`src/rtl/bitscan_pkg.sv`:
```
// Shared types and helpers for the iterative bit-scan encoder.
package bitscan_pkg;

    typedef enum logic {
        IDLE = 1'b0,
        SCAN = 1'b1
    } state_t;

    function automatic int unsigned clog2(input int unsigned n);
        int unsigned r;
        r = 0;
        while ((64'd1 << r) < 64'(n)) begin
            r = r + 1;
        end
        return r;
    endfunction

endpackage

```
`src/rtl/bitscan_iter_pe_param.sv`:
```
// Combinational highest-set-bit encoder, built as a halving tree of itself.
module pe_param
    import bitscan_pkg::*;
#(
    parameter int unsigned W = 32,
    localparam int unsigned IW = clog2(W)
) (
    input  logic [W-1:0]  vec,
    output logic [IW-1:0] out,
    output logic          v
);

    if (W == 2) begin : g_leaf
        assign out = vec[1];
        assign v   = |vec;
    end else begin : g_node
        localparam int unsigned H = W / 2;

        logic [IW-2:0] hi_idx;
        logic [IW-2:0] lo_idx;
        logic          hi_v;
        logic          lo_v;

        pe_param #(.W(H)) u_hi (
            .vec (vec[W-1:H]),
            .out (hi_idx),
            .v   (hi_v)
        );

        pe_param #(.W(H)) u_lo (
            .vec (vec[H-1:0]),
            .out (lo_idx),
            .v   (lo_v)
        );

        // Upper half wins whenever it has any set bit.
        assign v   = hi_v | lo_v;
        assign out = hi_v ? {1'b1, hi_idx} : {1'b0, lo_idx};
    end

endmodule

```
`src/rtl/bitscan_iter.sv`:
```
// Sequential bit scanner: emits the index of every set bit of an accepted vector, one per beat.
module bitscan_iter
    import bitscan_pkg::*;
#(
    parameter int unsigned W = 32,
    localparam int unsigned IW = clog2(W)
) (
    input  logic          clk,
    input  logic          rst,
    input  logic          in_valid,
    output logic          in_ready,
    input  logic [W-1:0]  in_vec,
    input  logic          in_lsbf,
    output logic          out_valid,
    input  logic          out_ready,
    output logic [IW-1:0] out_idx,
    output logic          out_last,
    output logic          out_none,
    output logic          busy
);

    state_t        state;
    logic [W-1:0]  vec_q;
    logic          lsbf_q;
    logic          none_q;
    logic          in_ready_q;
    logic          out_valid_q;

    logic [W-1:0]  scan_vec;
    logic [IW-1:0] enc_idx;
    logic          enc_v;
    logic [W-1:0]  onehot;
    logic [W-1:0]  rest;

    // LSB-first reuses the MSB-first encoder on the mirrored vector.
    always_comb begin
        scan_vec = vec_q;
        if (lsbf_q) begin
            for (int unsigned i = 0; i < W; i++) begin
                scan_vec[i] = vec_q[W-1-i];
            end
        end
    end

    pe_param #(.W(W)) u_pe (
        .vec (scan_vec),
        .out (enc_idx),
        .v   (enc_v)
    );

    always_comb begin
        out_idx = '0;
        if (enc_v) begin
            out_idx = lsbf_q ? (IW'(W - 1) - enc_idx) : enc_idx;
        end
    end

    assign onehot    = W'(1) << out_idx;
    assign rest      = vec_q & ~onehot;
    assign in_ready  = in_ready_q;
    assign out_valid = out_valid_q;
    assign busy      = out_valid_q;
    assign out_last  = out_valid_q && (rest == '0);
    assign out_none  = out_valid_q && none_q;

    always_ff @(posedge clk) begin
        if (rst) begin
            state       <= IDLE;
            vec_q       <= '0;
            lsbf_q      <= 1'b0;
            none_q      <= 1'b0;
            in_ready_q  <= 1'b1;
            out_valid_q <= 1'b0;
        end else begin
            case (state)
                IDLE: begin
                    if (in_valid) begin
                        vec_q       <= in_vec;
                        lsbf_q      <= in_lsbf;
                        none_q      <= (in_vec == '0);
                        state       <= SCAN;
                        in_ready_q  <= 1'b0;
                        out_valid_q <= 1'b1;
                    end
                end
                SCAN: begin
                    if (out_ready) begin
                        vec_q <= rest;
                        if (rest == '0) begin
                            state       <= IDLE;
                            in_ready_q  <= 1'b1;
                            out_valid_q <= 1'b0;
                        end
                    end
                end
                default: begin
                    state       <= IDLE;
                    in_ready_q  <= 1'b1;
                    out_valid_q <= 1'b0;
                end
            endcase
        end
    end

endmodule
```
`config.mk`:
```
export PLATFORM = asap7
export DESIGN_NAME = bitscan_iter
export DESIGN_NICKNAME = d
export VERILOG_FILES = /design/src/rtl/bitscan_pkg.sv /design/src/rtl/bitscan_iter_pe_param.sv /design/src/rtl/bitscan_iter.sv
export SDC_FILE = /design/constraint.sdc
export NUM_CORES = 1
export LEC_CHECK = 0
export ABC_AREA = 1
export BUFFER_PORTS_ARGS = -buffer_cell BUFx4_ASAP7_75t_R
export CORE_ASPECT_RATIO = 0.9
export CORE_MARGIN = 1.2
export CORE_UTILIZATION = 55
export CORNER = TC
export DETAILED_ROUTE_END_ITERATION = 8
export PLACE_DENSITY = 0.75
export SYNTH_ARGS = -nofsm -noshare
export SYNTH_HDL_FRONTEND = slang
export SYNTH_SLANG_ARGS = --single-unit
```
`constraint.sdc`:
```
# times in ps, capacitances in fF
create_clock -name clk -period 645 [get_ports clk]
set_clock_uncertainty 10 [all_clocks]
set_input_delay 32.25 -clock clk [delete_from_list [all_inputs] [get_ports clk]]
set_output_delay 32.25 -clock clk [all_outputs]
set_load 1 [all_outputs]
```
==> results of run 1 <==
==> cells in the mapped netlist (5+ instances only) <==
master / number
AND2x2_ASAP7_75t_R: 11
AO21x1_ASAP7_75t_R: 49
AOI21x1_ASAP7_75t_R: 35
AOI22x1_ASAP7_75t_R: 7
BUFx12f_ASAP7_75t_R: 5
BUFx2_ASAP7_75t_R: 17
DFFHQNx1_ASAP7_75t_R: 37
INVx1_ASAP7_75t_R: 63
NAND2x1_ASAP7_75t_R: 108
NAND2x2_ASAP7_75t_R: 19
NAND3x1_ASAP7_75t_R: 17
NOR2x1_ASAP7_75t_R: 58
NOR2x2_ASAP7_75t_R: 9
NOR3x1_ASAP7_75t_R: 8
OA21x2_ASAP7_75t_R: 32
OAI21x1_ASAP7_75t_R: 65
OR4x1_ASAP7_75t_R: 7
==> power by group through the flow <==
stage | clock (uW) | sequential (uW) | combinational [uW]
floorplan | 0 | 84.5 | 162
global placement | 0 | 87.3 | 181
finish | 50.1 | 84.9 | 202
CTS | 50.0 | 84.7 | 189
detailed placement | 0 | 87.3 | 183
global route | 52.2 | 85.2 | 210
==> sequential cells by signal (all words and copies together) (netlist names) <==
name,flops
none_q,1
lsbf_q,1
busy,1
vec_q,32
in_ready,1
state,1
==> worst reg2reg max path, stage delays in order (launching register included) <==
cell                  delay [ps]
DFFHQNx2_ASAP7_75t_R          64
BUFx6f_ASAP7_75t_R            27
BUFx16f_ASAP7_75t_R           28
NAND2x1_ASAP7_75t_R           16
OAI21x1_ASAP7_75t_R           21
NAND2x1_ASAP7_75t_R           23
NOR2x1_ASAP7_75t_R            21
NAND2x2_ASAP7_75t_R           19
INVx1_ASAP7_75t_R             15
NAND2x1_ASAP7_75t_R           25
OAI21x1_ASAP7_75t_R           18
XOR2x2_ASAP7_75t_R            38
INVx2_ASAP7_75t_R             20
NOR2x2_ASAP7_75t_R            27
BUFx3_ASAP7_75t_R             29
NAND3x1_ASAP7_75t_R           20
OAI21x1_ASAP7_75t_R           23
NAND2x1_ASAP7_75t_R           19
NOR2x1_ASAP7_75t_R            13
NAND2x1_ASAP7_75t_R           20
NOR2x2_ASAP7_75t_R            17
NAND2x1_ASAP7_75t_R           16
OAI21x1_ASAP7_75t_R           15
OAI21x1_ASAP7_75t_R           20
==> cell type report <==
type,instances,area share
clock buffer,8,0.0130
tap,74,0.0295
inverter,69,0.0462
sequential,37,0.148
timing repair buffer,73,0.104
multi-input combinational,448,0.660
==> what timing repair did <==
action | CTS | global route
endpoints found under the hold margin | 11 | 0
resized for setup | 5 | 15
setup buffers | 3 | 13
hold buffers | 3 | 0
endpoints found under the setup margin | 1 | 1
pin swaps | 1 | 6
cloned | 0 | 2
==> through the flow <==
stage          total power [uW]  setup TNS (ps)  setup WS, ps  instance area [um^2]  std cells
3_3_place_gp                269               0          49.9                  69.2        680
3_5_place_dp                270               0          44.7                  69.2        680
4_1_cts                     324               0          1.96                  70.9        694
6_report                    337               0          13.8                  73.2        709
5_1_grt                     347           -4.31         -4.31                  73.2        709
2_1_floorplan               246               0           103                  65.0        583
==> worst max-delay path by stage <==
stage / endpoint
2_1_floorplan: busy
3_3_place_gp: out_last
3_5_place_dp: out_last
4_1_cts: out_last
5_1_grt: out_last
6_report: out_last
==> metal layers <==
layer | wire [um] | share of wire | global-route usage | vias up
M3 | 779 | 0.49 | 0.214 | 376
M7 | 0 | 0 | 0 | -
M2 | 609 | 0.38 | 0.265 | 2838
M6 | 0 | 0 | 0 | 0
M4 | 183 | 0.11 | 0.0234 | 42
M1 | - | - | - | 2018
M5 | 30 | 0.019 | 0.0180 | 0
==> cell families (layout without fill, tap and decap cells) <==
group | count (synthesis) | in the layout | share of synthesized area
XOR/XNOR | 4 | 4 | 0.00986
buffers and inverters | 98 | 150 | 0.102
flip-flops | 37 | 37 | 0.166
AO/OA/AOI/OAI | 193 | 193 | 0.321
AND/OR/NAND/NOR | 251 | 251 | 0.401
==> results.md, run 1 <==
* quantity of I/O buffers inserted on ports: 46
* dominant cell type by count on the critical path: NAND2x1_ASAP7_75t_R
* critical path capture point type: output pin
* WP data arrival: 589 ps
* Via Count: 5274
* proportion of total power due to net switching: 0.469
* critical path depth: 21
* Clock Sinks: 37
* Yosys top cell by area: DFFHQNx1_ASAP7_75t_R
* count of max-cap constraint violations: 0
* critical path's top delay family: simple AND/OR/NAND/NOR gates
* Rel. slew slack: 0.344
* CTS tree: built
* top library cells by usage in the layout, fill and taps aside: NAND2x1_ASAP7_75t_R (103), OAI21x1_ASAP7_75t_R (65), INVx1_ASAP7_75t_R (62)
* origin of the worst min-delay path: in_vec[21]
* CTS clk-pin slew, worst paths: 23 ps
* switching component of the power: 158 uW
* TritonCTS Buffers: 5
* Top FF cell, synth: DFFHQNx1_ASAP7_75t_R
* post-DR vias/cell: 7.44
* H-tree depth: 2
* remaining number of nets flagged by the antenna check after routing: 0
* register area share after synthesis: 0.166
* DRC violation count after routing: 0
* final-layout worst hold slack: 6.68 ps
* worst min-delay path class: primary input to flip-flop
* leakage power figure: 0.0589 uW
* Reg2Reg Setup Slack: 70 ps
* effective utilization at floorplan: 0.571
* Internal Dissipation: 179 uW
* maximum number of pins on one net before global-route repair: 45
* run status: finished clean
* filler cell count in the final layout: 627
* first-iteration detailed-routing DRC count: 89
* slowest cell on the critical path: DFFHQNx2_ASAP7_75t_R
* multi-input gate area in the final layout: 48.3 um^2
* Syn Nets: 620
* FFs w/ async S/R, synth: 0
* post-synthesis instance total: 583
* all-layer global routing usage: 0.108
* Post-Synthesis Mean Instance Area: 0.112 um^2
* relative contribution of the clock network to total power: 0.149
* count of distinct cell types in the synthesized netlist: 33
* Max stage delay on crit path: 64 ps
* Crit Path Category: flip-flop to output pin
* netlist area before placement: 65.0 um^2
* routed wire length per instance: 2.26 um
* post-route core utilization: 0.643
* Total Nets Final: 671
* first-pass GRT wire length: 2.44 mm
* worst slew pin tran: 210 ps
* RePlAce Congestion: 0.615
* overall die area: 176 um^2
* boundary pin count: 47
* proportion of power drawn by combinational gates: 0.600
* Hold Path Cell Cnt: 4
* launch instance of the worst register-to-register path: lsbf_q
* CTS root buf: BUFx4_ASAP7_75t_R
* most frequent standard cell in the layout excluding fill and tap cells: NAND2x1_ASAP7_75t_R
* sequential share of power: 0.252
* die width: 13.9 um
* worst ir drop on vdd: 1.56 mV
* Hold Fails Final Rpt: 0
* area grow syn2layout: 12.5%
* part of the cycle the worst path needs: 0.979
* die span in y: 12.7 um
* Yosys top cell area share: 0.166
* cells taking the most area after synthesis: DFFHQNx1_ASAP7_75t_R (17%), NAND2x1_ASAP7_75t_R (15%), OAI21x1_ASAP7_75t_R (12%)
* count of TritonRoute iterations in the first routing pass: 4
* number of inserted diodes: 0
* cells along the critical path: BUFx6f, BUFx16f, NAND2x1, OAI21x1, NAND2x1, NOR2x1, NAND2x2, INVx1, NAND2x1, OAI21x1, XOR2x2, INVx2, NOR2x2, NAND3x1, OAI21x1, NAND2x1, OR3x1, NOR2x1, NAND2x1, NOR3x1, BUFx4
* critical path fanouts, max: 11
* FF-to-FF path depth: 23
* worst-case hold path end point: vec_q[21]
* floorplan core area: 114 um^2
* insertion delay of the later-clocked pin in the worst-skew pair: 58 ps
* Critical Path Start Type: flip-flop
* Synth Warn #: 1
* total power per unit cell area: 4610 nW/um^2
* achievable frequency: 1580 MHz
* Total Wirelength: 1.60 mm
* remaining global-route overflow: 0
* minimum clock period: 631 ps
* flop and latch count out of synthesis: 37
* final count of negative-setup-slack endpoints: 0
* required arrival time at the worst endpoint: 603 ps
* number of max-slew violations in the final report: 0
* reg2reg end: busy
* sum of buffers and inverters on the critical path: 5
* vias in the first global route: 4687
* fraction of final layout cells sized beyond drive strength 1: 0.283
* launching element of the worst setup path: lsbf_q
* clock buffer depth: 2
* std cell rows: 37
* FF+latch area: 10.8 um^2
* detailed-placement wirelength estimate: 1.27 mm
Power figures use the tool's default switching activity.
==> run 2, diff against run 1 <==
CORE_UTILIZATION = 61   (was 55)
PLACE_DENSITY = 0.82   (was 0.75)
==> run 2 against run 1 <==
Against the previous run:
- non-clock buffer count increased by 36
- die area is 8.1% lower
- sequential share of layout area down 0.94 points
- register-to-register slack lost 15 ps
- combinational power up 11%
- largest cell class unchanged
- fmax down 1.6%
==> results.md, run 2 (synthesized netlist as in run 1, its figures left out) <==
* worst slew pin tran: 201 ps, was 210 ps
* TritonCTS Buffers: 5, unchanged
* sum of buffers and inverters on the critical path: 5, unchanged
* effective utilization at floorplan: 0.637, was 0.571
* RePlAce Congestion: 0.643, was 0.615
* Clock Sinks: 37, unchanged
* number of inserted diodes: 0, unchanged
* DRC violation count after routing: 0, unchanged
* die span in y: 12.2 um, was 12.7 um
* WP data arrival: 599 ps, was 589 ps
* CTS clk-pin slew, worst paths: 24 ps, was 23 ps
* Max stage delay on crit path: 92 ps, was 64 ps
* quantity of I/O buffers inserted on ports: 46, unchanged
* most frequent standard cell in the layout excluding fill and tap cells: NAND2x1_ASAP7_75t_R, unchanged
* worst min-delay path class: primary input to flip-flop, unchanged
* CTS tree: built, unchanged
* Most flops, register: vec_q, unchanged
* number of max-slew violations in the final report: 0, unchanged
* floorplan core area: 102 um^2, was 114 um^2
* filler cell count in the final layout: 493, was 627
* std cell rows: 35, was 37
* dominant cell type by count on the critical path: OAI21x1_ASAP7_75t_R, was NAND2x1_ASAP7_75t_R
* multi-input gate area in the final layout: 48.6 um^2, was 48.3 um^2
* Total Wirelength: 1.78 mm, was 1.60 mm
* Critical Path Start Type: flip-flop, unchanged
* final count of negative-setup-slack endpoints: 0, unchanged
* H-tree depth: 2, unchanged
* detailed-placement wirelength estimate: 1.26 mm, was 1.27 mm
* Total Nets Final: 708, was 671
* CTS root buf: BUFx4_ASAP7_75t_R, unchanged
* first-iteration detailed-routing DRC count: 111, was 89
* post-DR vias/cell: 7.51, was 7.44
* Crit Path Category: flip-flop to output pin, unchanged
* achievable frequency: 1560 MHz, was 1580 MHz
* maximum number of pins on one net before global-route repair: 58, was 45
* post-route core utilization: 0.766, was 0.643
* clock buffer depth: 2, unchanged
* Via Count: 5576, was 5274
* critical path's top delay family: simple AND/OR/NAND/NOR gates, unchanged
* count of TritonRoute iterations in the first routing pass: 4, unchanged
* total power per unit cell area: 4700 nW/um^2, was 4610 nW/um^2
* required arrival time at the worst endpoint: 603 ps, about the same
* remaining global-route overflow: 0, unchanged
* routed wire length per instance: 2.40 um, was 2.26 um
* fraction of final layout cells sized beyond drive strength 1: 0.333, was 0.283
* count of max-cap constraint violations: 0, unchanged
* vias in the first global route: 4831, was 4687
* first-pass GRT wire length: 2.44 mm, about the same
* final-layout worst hold slack: 6.52 ps, was 6.68 ps
* PnR Total Power: 368 uW, was 337 uW
* slowest cell on the critical path: DFFHQNx2_ASAP7_75t_R, unchanged
* Rel. slew slack: 0.372, was 0.344
* boundary pin count: 47, unchanged
* insertion delay of the later-clocked pin in the worst-skew pair: 58 ps, about the same
* number of flip-flops under the largest register name: 32, unchanged
* leakage power figure: 0.0680 uW, was 0.0589 uW
* overall die area: 162 um^2, was 176 um^2
* run status: finished clean, unchanged
* remaining number of nets flagged by the antenna check after routing: 0, unchanged
* minimum clock period: 642 ps, was 631 ps
* critical path fanouts, max: 7, was 11
* Final TNS setup: 0 ps, unchanged
* die width: 13.3 um, was 13.9 um
* critical path capture point type: output pin, unchanged
* area grow syn2layout: 20.2%, was 12.5%
* FF+latch area: 10.8 um^2, unchanged
* cells along the critical path: BUFx6f, BUFx16f, NAND2x1, OAI21x1, AND2x2, NAND2x2, NOR2x1, AOI21x1, OAI21x1, XOR2x2, INVx3, NOR2x2, NAND3x1, OAI21x1, INVx2, OR4x1, NOR2x1, NAND2x1, NOR3x1, BUFx4f, was BUFx6f, BUFx16f, NAND2x1, OAI21x1, NAND2x1, NOR2x1, NAND2x2, INVx1, NAND2x1, OAI21x1, XOR2x2, INVx2, NOR2x2, NAND3x1, OAI21x1, NAND2x1, OR3x1, NOR2x1, NAND2x1, NOR3x1, BUFx4
* part of the cycle the worst path needs: 0.995, was 0.979
* worst ir drop on vdd: 3.02 mV, was 1.56 mV
* Hold Fails Final Rpt: 0, unchanged
* top library cells by usage in the layout, fill and taps aside: NAND2x1_ASAP7_75t_R (97), OAI21x1_ASAP7_75t_R (65), INVx1_ASAP7_75t_R (61), was NAND2x1_ASAP7_75t_R (103), OAI21x1_ASAP7_75t_R (65), INVx1_ASAP7_75t_R (62)
* all-layer global routing usage: 0.117, was 0.108
[run 2: through the flow]
stage                     cell area [um^2]  worst slack (ps)  std cells
after floorplan                       65.0               103        583
after global placement                69.2              46.5        677
after detailed placement              69.2              42.7        677
after CTS                             71.1             0.378        691
after global routing                  78.2             -16.2        742
final                                 78.2              3.29        742
[run 2: final cells by class]
type                            instances  share of cell area
Clock inverter                          1            0.000932
Timing Repair inverter                  1             0.00112
Sequential cell                        37               0.138
Clock buffer                            7              0.0136
Timing Repair Buffer                  109               0.155
Inverter                               69              0.0431
Multi-Input combinational cell        448               0.622
Tap cell                               70              0.0261
[run 2: worst paths after layout]
check	start	end	slack, ps	cells after the start
hold / removal	in_vec[21]	vec_q[21]	7	4
hold reg to reg	busy	busy	56	1
setup / recovery	lsbf_q	out_last	3	20
setup reg to reg	lsbf_q	state	56	22
[run 2: timing repair]
action | in CTS | in global routing
endpoints found under the hold margin | 11 | 0
endpoints found under the setup margin | 1 | 1
gates resized for setup | 6 | 29
cloned | 0 | 6
pin swaps | 2 | 47
hold buffers | 3 | 0
setup buffers | 3 | 45
[run 2: per-layer routing]
| metal | routed length, um | global-route usage |
|---|---|---|
| M7 | 0 | 0 |
| M5 | 48 | 0.0203 |
| M6 | 4 | 0 |
| M2 | 587 | 0.273 |
| M3 | 880 | 0.238 |
| M4 | 263 | 0.0312 |
[run 2: tightest hold or removal path, delay by kind of cell]
family	cells	cell delay, ps
and+or+nand+nor	1	10
AOI/OAI and AO/OA	2	25
buffers and inverters	1	22
[run 2: report_power, final]
group	internal [uW]	switching (uW)	total, uW
logic	92.2	132	224
clock network	32.9	25.3	58.2
registers	75.3	10.3	85.6
